===== src/rtl/instruction_fetch_pkg.sv =====
// Shared definitions for the instruction fetch block: FSM state encoding,
// PC increment step and the default reset fetch address.
// Optional feature macro: FETCH_MISALIGN_CHECK_EN (adds the HALT state).
package instruction_fetch_pkg;

  typedef logic [1:0] fetch_state_t;

  localparam fetch_state_t ST_REQ          = 2'd0;  // request driven at PC
  localparam fetch_state_t ST_WAIT_DISCARD = 2'd1;  // stale request outstanding
  localparam fetch_state_t ST_HOLD         = 2'd2;  // fetched word held for decode
`ifdef FETCH_MISALIGN_CHECK_EN
  localparam fetch_state_t ST_HALT         = 2'd3;  // misaligned redirect seen
`endif

  localparam logic [31:0] PC_INC           = 32'd4;
  localparam logic [31:0] DEFAULT_RESET_PC = 32'h0000_0000;

endpackage


===== src/rtl/instruction_fetch_program_counter.sv =====
// program_counter: PC register with reset load, redirect load and +4 step.
// Ports: clk_i, reset_i (sync, active-high), load_i/load_pc_i (redirect),
//        inc_i (advance by PC_INC, wraps mod 2^32), pc_o (current PC).
// Latency: new PC visible the cycle after load_i/inc_i; load wins over inc.
import instruction_fetch_pkg::*;

module program_counter #(
  parameter logic [31:0] RESET_PC = DEFAULT_RESET_PC
) (
  input  logic        clk_i,
  input  logic        reset_i,
  input  logic        load_i,
  input  logic [31:0] load_pc_i,
  input  logic        inc_i,
  output logic [31:0] pc_o
);

  logic [31:0] pc_q;
  logic [31:0] pc_d;

  always_comb begin
    pc_d = pc_q;
    if (load_i) begin
      pc_d = load_pc_i;
    end else if (inc_i) begin
      pc_d = pc_q + PC_INC;
    end
  end

  always_ff @(posedge clk_i) begin
    if (reset_i) begin
      pc_q <= RESET_PC;
    end else begin
      pc_q <= pc_d;
    end
  end

  assign pc_o = pc_q;

endmodule


===== src/rtl/instruction_fetch.sv =====
// instruction_fetch: drives instruction-memory reads at PC, holds the fetched
// word for decode, and handles redirects (including ones that race a reply).
// Ports: clk_i, reset_i (sync, active-high); imem_req_o/imem_addr_o/imem_ack_i/
//        imem_rdata_i (memory); redirect_i/redirect_pc_i; instr_valid_o/
//        instruction_o/instr_pc_o/instr_ready_i (decode); fetch_err_o.
// Latency: ACK at edge n -> instr_valid_o in n+1; accept at edge m -> request in m+1.
// Optional macro FETCH_MISALIGN_CHECK_EN: misaligned redirect halts with
// fetch_err_o=1 until reset; otherwise redirect targets are word-aligned.
import instruction_fetch_pkg::*;

module instruction_fetch #(
  parameter logic [31:0] RESET_PC = DEFAULT_RESET_PC
) (
  input  logic        clk_i,
  input  logic        reset_i,
  output logic        imem_req_o,
  output logic [31:0] imem_addr_o,
  input  logic        imem_ack_i,
  input  logic [31:0] imem_rdata_i,
  input  logic        redirect_i,
  input  logic [31:0] redirect_pc_i,
  output logic        instr_valid_o,
  output logic [31:0] instruction_o,
  output logic [31:0] instr_pc_o,
  input  logic        instr_ready_i,
  output logic        fetch_err_o
);

  fetch_state_t state_q, state_d;
  logic [31:0]  instr_q, instr_pc_q;
  logic [31:0]  stale_addr_q;
  logic [31:0]  pc;
  logic [31:0]  redirect_target;
  logic         pc_load, pc_inc, instr_load;

`ifdef FETCH_MISALIGN_CHECK_EN
  logic redirect_bad;
  assign redirect_target = redirect_pc_i;
  assign redirect_bad    = redirect_i && (redirect_pc_i[1:0] != 2'b00);
  assign fetch_err_o     = (state_q == ST_HALT);
`else
  assign redirect_target = redirect_pc_i & 32'hFFFF_FFFC;
  assign fetch_err_o     = 1'b0;
`endif

  program_counter #(
    .RESET_PC (RESET_PC)
  ) u_pc (
    .clk_i     (clk_i),
    .reset_i   (reset_i),
    .load_i    (pc_load),
    .load_pc_i (redirect_target),
    .inc_i     (pc_inc),
    .pc_o      (pc)
  );

  always_comb begin
    state_d    = state_q;
    pc_load    = 1'b0;
    pc_inc     = 1'b0;
    instr_load = 1'b0;
    case (state_q)
      ST_REQ: begin
        if (redirect_i) begin
          // Redirect beats a coincident ACK; without ACK the issued read
          // must still drain, so park in WAIT_DISCARD.
          pc_load = 1'b1;
          state_d = imem_ack_i ? ST_REQ : ST_WAIT_DISCARD;
        end else if (imem_ack_i) begin
          instr_load = 1'b1;
          state_d    = ST_HOLD;
        end
      end
      ST_WAIT_DISCARD: begin
        pc_load = redirect_i;
        if (imem_ack_i) begin
          state_d = ST_REQ;
        end
      end
      ST_HOLD: begin
        // A redirect discards the held word without advancing the PC.
        if (redirect_i) begin
          pc_load = 1'b1;
          state_d = ST_REQ;
        end else if (instr_ready_i) begin
          pc_inc  = 1'b1;
          state_d = ST_REQ;
        end
      end
`ifdef FETCH_MISALIGN_CHECK_EN
      ST_HALT: begin
        state_d = ST_HALT;
      end
`endif
      default: begin
        state_d = ST_REQ;
      end
    endcase
`ifdef FETCH_MISALIGN_CHECK_EN
    if (redirect_bad && (state_q != ST_HALT)) begin
      state_d    = ST_HALT;
      pc_load    = 1'b0;
      instr_load = 1'b0;
    end
`endif
  end

  always_ff @(posedge clk_i) begin
    if (reset_i) begin
      state_q      <= ST_REQ;
      instr_q      <= 32'h0;
      instr_pc_q   <= 32'h0;
      stale_addr_q <= 32'h0;
    end else begin
      state_q <= state_d;
      // Remember the address actually on the bus so WAIT_DISCARD keeps it
      // stable after the PC has moved to the redirect target.
      if (state_q == ST_REQ) begin
        stale_addr_q <= pc;
      end
      if (instr_load) begin
        instr_q    <= imem_rdata_i;
        instr_pc_q <= pc;
      end
    end
  end

  assign imem_req_o    = !reset_i &&
                         ((state_q == ST_REQ) || (state_q == ST_WAIT_DISCARD));
  assign imem_addr_o   = (state_q == ST_WAIT_DISCARD) ? stale_addr_q : pc;
  assign instr_valid_o = (state_q == ST_HOLD);
  assign instruction_o = instr_q;
  assign instr_pc_o    = instr_pc_q;

endmodule


===== config.mk =====
export PLATFORM = asap7
export DESIGN_NAME = instruction_fetch
export DESIGN_NICKNAME = d
export VERILOG_FILES = /design/src/rtl/instruction_fetch_pkg.sv /design/src/rtl/instruction_fetch_program_counter.sv /design/src/rtl/instruction_fetch.sv
export SDC_FILE = /design/constraint.sdc
export NUM_CORES = 1
export LEC_CHECK = 0
export BUFFER_PORTS_ARGS = -buffer_cell BUFx2_ASAP7_75t_R
export CELL_PAD_IN_SITES_DETAIL_PLACEMENT = 1
export CELL_PAD_IN_SITES_GLOBAL_PLACEMENT = 1
export CORE_AREA = 1 1 23.7 12.6
export CORNER = WC
export CTS_CLUSTER_DIAMETER = 15
export DETAILED_ROUTE_END_ITERATION = 12
export DIE_AREA = 0 0 24.7 13.6
export MAX_ROUTING_LAYER = M5
export PLACE_DENSITY = 0.82
export RECOVER_POWER = 50
export SLEW_MARGIN = 10
export SYNTH_ARGS = -nofsm -noshare
export SYNTH_HDL_FRONTEND = slang
export SYNTH_SLANG_ARGS = --single-unit

===== constraint.sdc =====
# times in ps, capacitances in fF
create_clock -name clk_i -period 475 [get_ports clk_i]
set_clock_uncertainty 5 [all_clocks]
set_input_delay 23.75 -clock clk_i [delete_from_list [all_inputs] [get_ports clk_i]]
set_output_delay 23.75 -clock clk_i [all_outputs]
set_load 0.5 [all_outputs]

==> results of run 1 <==
layout by cell type, fill, tap and decap left out, drive strengths merged, types with 2 or more instances in the layout:
cell type,n
AND3,34
AO32,4
AO21,9
DFFHQN,124
BUF,323
TIELO,5
AOI21,33
OR4,19
INV,111
OR5,12
AND2,8
XNOR2,16
OA211,100
OA21,42
NOR2,5
NOR3,2
AND4,3
OR2,43
NAND2,65
OR3,25
OAI21,3
AO22,2
timing repair:
action	in CTS	in global routing
endpoints found under the hold margin	64	0
setup buffers	0	0
endpoints found under the setup margin	30	27
hold buffers	94	0
gates cloned	0	0
resized for setup	1	4
routing by layer:
metal | vias to the layer above | track usage | part of all wire
M5 | 0 | 0.0337 | 0.050
M4 | 133 | 0.0371 | 0.11
M6 | 0 | - | 0
M1 | 2958 | - | -
M7 | - | - | 0
M3 | 518 | 0.166 | 0.42
M2 | 4232 | 0.228 | 0.42
state kept, by name, indices dropped and copies added, names as in the netlist:
signal / flops
instr_pc_o: 30
instruction_o: 32
state_q: 2
stale_addr_q: 30
u_pc.pc_o: 30
path summary, 6_finish.rpt:
kind	to	depth (start not counted)	start
min reg2reg	instruction_o[31]$_SDFFE_PP0P_	2	instruction_o[31]$_SDFFE_PP0P_
min	u_pc.pc_o[24]$_SDFFE_PP0P_	4	redirect_pc_i[24]
max	u_pc.pc_o[28]$_SDFFE_PP0P_	6	u_pc.pc_o[12]$_SDFFE_PP0P_
max reg2reg	u_pc.pc_o[28]$_SDFFE_PP0P_	6	u_pc.pc_o[12]$_SDFFE_PP0P_
worst max-delay path, cell delays in order (launching register included):
cell and delay, ps:
DFFHQNx1 94, OR4x2 78, OR5x2 103, OR4x2 77, AO21x1 36, AOI21x1 18, BUFx2 28
power by group through the flow:
stage                     registers (mW)  logic, mW  clock network, mW
after floorplan                    0.287     0.0876                  0
after global placement             0.286      0.112                  0
after detailed placement           0.286      0.112                  0
after CTS                          0.280      0.124              0.389
after global routing               0.281      0.131              0.398
final                              0.280      0.123              0.387
cell usage after synthesis (2+ instances only):
cell type / count
OR5x2: 2
OR2x4: 2
XNOR2x2: 15
OR3x1: 25
NOR2x1: 5
OR4x1: 12
OR4x2: 7
AND3x1: 34
OR2x2: 41
AO21x1: 9
AND4x1: 3
OA21x2: 42
OA211x2: 100
NOR3x1: 2
DFFHQNx1: 124
OAI21x1: 3
AO32x1: 4
AND2x2: 8
OR5x1: 10
BUFx6f: 2
AO22x1: 2
NAND2x1: 65
INVx1: 102
AOI21x1: 33
BUFx2: 156
metrics by stage:
| step | area, sq um | setup TNS [ps] | util |
|---|---|---|---|
| after detailed placement | 104 | 0 | 0.404 |
| after CTS | 118 | 0 | 0.461 |
| after global routing | 118 | -6.46 | 0.461 |
| after floorplan | 97.1 | 0 | - |
| final | 118 | 0 | 0.461 |
| after global placement | 104 | 0 | 0.404 |
area by class of cell:
class / instances / area, sq um
repair buffers: 300 / 22.5
flip-flops and latches: 124 / 36.2
inverters: 102 / 4.49
fillers: 1737 / 138
well taps: 84 / 2.45
tie cells: 5 / 0.219
clock buffers: 23 / 7.14
multi-input cells: 427 / 44.5
clock inverters: 9 / 0.787
cells by family after synthesis:
family,count (synthesis),share of synthesized area
other cells,1,0.000451
simple gates,216,0.205
xor+xnor,16,0.0266
buf+inv,261,0.167
flops,124,0.373
compound gates,195,0.227
==> flow_summary.ini, run 1 <==
[status]
status = finished, final reports clean

[placed_design]
dp_slack_ps = 19.6
dp_cells = 949
dpl.hpwl_microns = 1780
gp_congestion = 0.628
io_buffer_count = 160

[worst_setup_path]
r2r_slack_ps = 10
worstPathMaxFanout = 9
cp-start-kind = flip-flop
crit_arrival_ps = 550
worstPathRequired_ps = 560
worstSetupPathType = reg2reg
end_kind = flip-flop

[floorplan]
pin_count = 168
die_y_microns = 13.6
core-area_sq_um = 257
die-area_sq_um = 336
rows = 42
die_x_microns = 24.7
start_util = 0.378

[finish]
n_antenna_cell = 0
drive_above_1_share = 0.559
syn_to_final_growth_pct = 22.0
fin_cells = 1074
final_nets = 1046

[routing]
m4_length_microns = 289
wl_m3_microns = 1090
drc = 0
vias = 7841
drt-m2-wl_microns = 1080
antenna_left = 0
viasPerCell = 7.30
wire_per_inst_microns = 2.41
routed_wl_microns = 2590
dr.pass1.iters = 3
drt_iter0_markers = 166

[clock_tree]
clock-sinks = 124
cts_buffers = 17
clk_pin_slew_worst_paths_ps = 18
clk_latency_ps = 115
cts_buffer_depth = 2
cts_root_buffer = BUFx8
htreeDepth = 4
cts_tree = done

[logic_synthesis]
synth-seq-cells = 124
synthArstFlopShare = 0
ys_dominant_reg_cell = DFFHQNx1
syn_inst = 813
ys_seq_area_frac = 0.373
synthDominantCellAreaShare = 0.373
ys_warn_count = 1
synth_area_sq_um = 96.9
yosysTopAreaCell = DFFHQNx1
syn_area_per_cell_sq_um = 0.119
ys_types = 30
yosys-top-cells-area = DFFHQNx1 37%, OA211x2 12%, BUFx2 12%, NAND2x1 5.9%, INVx1 4.6%

[timing]
relSlewSlack = 0.375
period_needed_ps = 465
rsz0062_at_grt = true
fin_ws_ps = 10.2
setup_violations = 0
max_freq_ghz = 2.15
finalHoldViolCount = 0
finalCritPeriodShare = 0.979
finalMaxSlewViolations = 0
hold_slack_ps = 5.25
worst_slew_pin_slew_ps = 200

[pwr]
p_seq_frac = 0.354
p_comb_frac = 0.156
powerDensity_mw_per_mm2 = 6680
switching_share = 0.241
clkPwrFrac = 0.490
p_leak_nw = 1540
vdd_drop_max_mv = 3.46
p_total_uw = 790
p_int_uw = 598
p_sw_uw = 190

[grt]
grt_max_degree = 61
grtUsageTotal = 0.123
gr-total-overflow = 0
grt_pass1_vias = 7453
grt_pass1_wl_microns = 3960

[job]
maxCapViolations = 0

[min_path]
hold_class = in2reg
Power figures use the tool's default switching activity.
==> run 2, diff against run 1 <==
PLACE_DENSITY = default   (was 0.82)
PLACE_DENSITY_LB_ADDON = 0.1   (was default)
==> run 2 against run 1 <==
  * First-iteration DRC count increased by 6.6%
  * Die area unchanged
  * Critical path depth did not move
  * Setup slack better by 0.36 ps
  * Clock power shrank 15%
  * Largest cell class unchanged
  * Register-to-register slack hardly changed
  * Sequential cell count unchanged
  * Cell count is 0.28% lower
==> flow_summary.ini, run 2 (synthesis gave the netlist of run 1 again) <==
[clock_tree]
clk_pin_slew_worst_paths_ps = 17
cts_root_buffer = BUFx8
clock-sinks = 124
cts_tree = done
clk_latency_ps = 114
htreeDepth = 4
cts_buffers = 17
cts_buffer_depth = 2

[placed_design]
io_buffer_count = 160
gp_congestion = 0.626
dpl.hpwl_microns = 1830

[pwr]
p_seq_frac = 0.382
p_total_uw = 732
vdd_drop_max_mv = 3.00
p_int_uw = 559
p_sw_uw = 172
p_leak_nw = 1510
switching_share = 0.234
clkPwrFrac = 0.450
p_comb_frac = 0.168
powerDensity_mw_per_mm2 = 6260

[floorplan]
pin_count = 168
die_x_microns = 24.7
die_y_microns = 13.6
start_util = 0.378
rows = 42
die-area_sq_um = 336
core-area_sq_um = 257

[worst_setup_path]
worstSetupPathType = reg2reg
cp-start-kind = flip-flop
end_kind = flip-flop
worstPathRequired_ps = 560
crit_arrival_ps = 549
worstPathMaxFanout = 9

[finish]
mostFrequentLayoutCells = 296 x BUFx2, 123 x DFFHQNx1, 100 x INVx1, 100 x OA211x2, 65 x NAND2x1
final_nets = 1046
largest_reg_flops = 32
drive_above_1_share = 0.558
n_antenna_cell = 0
mostFrequentLayoutCell = BUFx2
syn_to_final_growth_pct = 20.7

[timing]
relSlewSlack = 0.351
rsz0062_at_grt = false
worst_slew_pin_slew_ps = 208
finalHoldViolCount = 0
setup_violations = 0
finalCritPeriodShare = 0.978
period_needed_ps = 464
finalSetupTns_ps = 0
max_freq_ghz = 2.15
finalMaxSlewViolations = 0

[grt]
grt_pass1_vias = 7457
gr-total-overflow = 0
grt_max_degree = 81
grtUsageTotal = 0.120
grt_pass1_wl_microns = 3880

[routing]
antenna_left = 0
wire_per_inst_microns = 2.37
vias = 7706
dr.pass1.iters = 4
viasPerCell = 7.20
routed_wl_microns = 2540
drt_iter0_markers = 177
drc = 0

[job]
maxCapViolations = 0

[status]
status = finished, final reports clean

[min_path]
hold_class = in2reg
run 2: cell types whose count changed in the layout (fill, tap and decap cells not counted), moves of 2 or more:
cell | before | now
INVx3 | 6 | 0
BUFx3 | 1 | 3
BUFx4f | 1 | 4
INVx5 | 3 | 0
BUFx24 | 3 | 0
BUFx6f | 3 | 0
BUFx2 | 291 | 296
run 2: path summary, 6_finish.rpt:
path | startpoint | to | slack (ps) | depth (start not counted)
max | u_pc.pc_o[12]$_SDFFE_PP0P_ | u_pc.pc_o[28]$_SDFFE_PP0P_ | 11 | 6
min | redirect_pc_i[29] | u_pc.pc_o[29]$_SDFFE_PP0P_ | 5 | 4
max reg2reg | u_pc.pc_o[12]$_SDFFE_PP0P_ | u_pc.pc_o[28]$_SDFFE_PP0P_ | 11 | 6
min reg2reg | instruction_o[30]$_SDFFE_PP0P_ | instruction_o[30]$_SDFFE_PP0P_ | 109 | 2
run 2: what timing repair did:
action | 4_1_cts | 5_1_grt
hold buffers | 92 | 0
pin swaps | 0 | 0
hold endpoints to repair | 64 | 0
setup buffers | 0 | 0
gates resized for setup | 8 | 7
setup endpoints to repair | 30 | 30
run 2: layer usage:
metal / global-route usage / routed length, microns / vias to the layer above
M3: 0.157 / 1040 / 419
M5: 0.0341 / 145 / 0
M7: - / 0 / -
M4: 0.0324 / 186 / 152
M1: - / - / 2955
M6: - / 0 / 0
M2: 0.231 / 1170 / 4180
run 2: final cells by class:
cell class,count,area [sq um]
Sequential cell,124,36.2
Clock buffer,29,6.62
Fill cell,1704,140
Tie cell,5,0.219
Timing Repair Buffer,300,22.5
Multi-Input combinational cell,427,44.5
Inverter,102,4.52
Tap cell,84,2.45
run 2: worst max-delay path: stages (launching register included):
cell and delay, ps:
DFFHQNx1 92, OR4x2 77, OR5x2 105, OR4x2 77
AO21x1 36, AOI21x1 18, BUFx2 28
run 2: metrics by stage:
step                      setup slack [ps]  hold slack [ps]  cell area [sq um]  utilization  std cells
after detailed placement              16.3             64.7                103        0.403        950
after CTS                            0.990             2.99                117        0.455       1071
after global placement                24.0             62.9                103        0.403        950
after global routing                  1.90             1.62                117        0.456       1071
final                                 10.5             4.77                117        0.456       1071
after floorplan                       2.46             10.1               97.1            -        817
run 2: power groups by stage:
stage | registers (mW) | clock network (mW) | logic, mW
after floorplan | 0.287 | 0 | 0.0876
after global placement | 0.285 | 0 | 0.112
after detailed placement | 0.286 | 0 | 0.113
after CTS | 0.280 | 0.334 | 0.124
after global routing | 0.280 | 0.343 | 0.131
final | 0.280 | 0.330 | 0.123
==> run 3, diff against run 2 <==
ABC_AREA = 0   (was default)
REMOVE_ABC_BUFFERS = 1   (was default)
==> run 3 against run 2 <==
  * Clock power is 4% higher
  * Non-clock buffer count increased by 12
  * Register-to-register slack barely moved
  * Utilization is 0.44 points higher
  * Critical endpoint is now u_pc.pc_o[26]$_SDFFE_PP0P_
==> flow_summary.ini, run 3 (synthesis gave the netlist of run 1 again) <==
[routing]
viasPerCell = 7.16
dr.pass1.iters = 4
antenna_left = 0
drc = 0
routed_wl_microns = 2580
wire_per_inst_microns = 2.38
vias = 7769
drt_iter0_markers = 167

[worst_setup_path]
worstSetupPathType = reg2reg
end_kind = flip-flop
reg2reg_depth = 5
slowest_stage = OR5x2
crit_arrival_ps = 562
crit_chain = OR4x2 > OR5x2 > OR5x1 > XNOR2x1 > OA21x2
worstPathRequired_ps = 571
cpPeakStageDelay_ps = 115
cp-start-kind = flip-flop
worstPathMaxFanout = 9

[timing]
relSlewSlack = 0.0857
rsz0062_at_grt = true
fin_ws_ps = 9.27
hold_slack_ps = 2.81
finalMaxSlewViolations = 0
finalHoldViolCount = 0
finalCritPeriodShare = 0.980
setup_violations = 0
worst_slew_pin_slew_ps = 293
period_needed_ps = 466
max_freq_ghz = 2.15

[finish]
drive_above_1_share = 0.564
mostFrequentLayoutCell = BUFx2
utilization = 0.460
largest_reg_flops = 32
fillCellCount = 1735
syn_to_final_growth_pct = 21.9
n_antenna_cell = 0
final_nets = 1058
fin_cells = 1085
mostFrequentLayoutCells = 303 x BUFx2, 123 x DFFHQNx1, 100 x INVx1, 100 x OA211x2, 65 x NAND2x1

[clock_tree]
cts_buffer_depth = 2
cts_root_buffer = BUFx8
cts_tree = done
htreeDepth = 4
clock-sinks = 124
clk_latency_ps = 116
cts_buffers = 17
clk_pin_slew_worst_paths_ps = 18

[grt]
grt_pass1_wl_microns = 3890
grt_pass1_vias = 7512
gr-total-overflow = 0
grtUsageTotal = 0.121
grt_max_degree = 63

[pwr]
p_sw_uw = 178
p_int_uw = 568
p_seq_frac = 0.374
clkPwrFrac = 0.459
vdd_drop_max_mv = 3.22
switching_share = 0.238
p_total_uw = 747
powerDensity_mw_per_mm2 = 6320
p_leak_nw = 1530
p_comb_frac = 0.167

[floorplan]
rows = 42
die_x_microns = 24.7
start_util = 0.378
pin_count = 168
die_y_microns = 13.6
die-area_sq_um = 336
core-area_sq_um = 257

[placed_design]
io_buffer_count = 160
gp_congestion = 0.629
dpl.hpwl_microns = 1850
dp_slack_ps = 13.7
dp_cells = 952

[job]
maxCapViolations = 0

[min_path]
hold_class = in2reg
hold_depth = 4

[status]
status = finished, final reports clean
run 3: cell types whose count changed in the layout (fill, tap and decap cells not counted), sizes merged:
cell	change
BUF	+10
INV	+4
run 3: final timing paths:
check,from,endpoint,slack [ps]
hold reg to reg,instruction_o[24]$_SDFFE_PP0P_,instruction_o[24]$_SDFFE_PP0P_,110
setup reg to reg,u_pc.pc_o[12]$_SDFFE_PP0P_,u_pc.pc_o[26]$_SDFFE_PP0P_,9
setup / recovery,u_pc.pc_o[12]$_SDFFE_PP0P_,u_pc.pc_o[26]$_SDFFE_PP0P_,9
hold / removal,redirect_pc_i[31],u_pc.pc_o[31]$_SDFFE_PP0P_,3
run 3: per-layer routing:
layer,part of all wire,GRT usage,vias up,wire [microns]
M4,0.073,0.0315,136,189
M5,0.050,0.0317,0,130
M6,0,-,0,0
M3,0.41,0.159,413,1060
M2,0.46,0.234,4239,1200
M1,-,-,2981,-
M7,0,-,-,0
run 3: area by class of cell:
| class | count | area, sq um | share of cell area |
|---|---|---|---|
| sequential | 124 | 36.2 | 0.306 |
| timing repair buffer | 312 | 23.3 | 0.197 |
| tap | 84 | 2.45 | 0.0207 |
| clock buffer | 27 | 6.65 | 0.0563 |
| multi-input combinational | 427 | 44.5 | 0.377 |
| inverter | 102 | 4.52 | 0.0383 |
| tie | 5 | 0.219 | 0.00185 |
| clock inverter | 4 | 0.292 | 0.00247 |
run 3: power by group through the flow:
stage / Sequential, mW / Combinational, mW / Clock (mW)
floorplan: 0.288 / 0.0753 / 0
global placement: 0.285 / 0.112 / 0
detailed placement: 0.285 / 0.114 / 0
CTS: 0.279 / 0.124 / 0.346
global route: 0.280 / 0.133 / 0.357
finish: 0.279 / 0.125 / 0.343
run 3: timing repair:
action,CTS,global route
pin swaps,0,0
endpoints found under the hold margin,65,9
hold buffers,93,9
gates resized for setup,3,4
setup endpoints to repair,18,31
setup buffers,0,0
run 3: critical path, delay by kind of cell, from the launching register on:
family	cells	cell delay [ps]
flip-flops	1	94
AND/OR/NAND/NOR	3	280
AO/OA/AOI/OAI	1	38
XOR/XNOR	1	36
run 3: through the flow:
stage / setup TNS, ps / cell area [sq um]
floorplan: -55869 / 85.4
CTS: 0 / 117
finish: 0 / 118
global route: -4.32 / 118
detailed placement: 0 / 104
global placement: 0 / 104
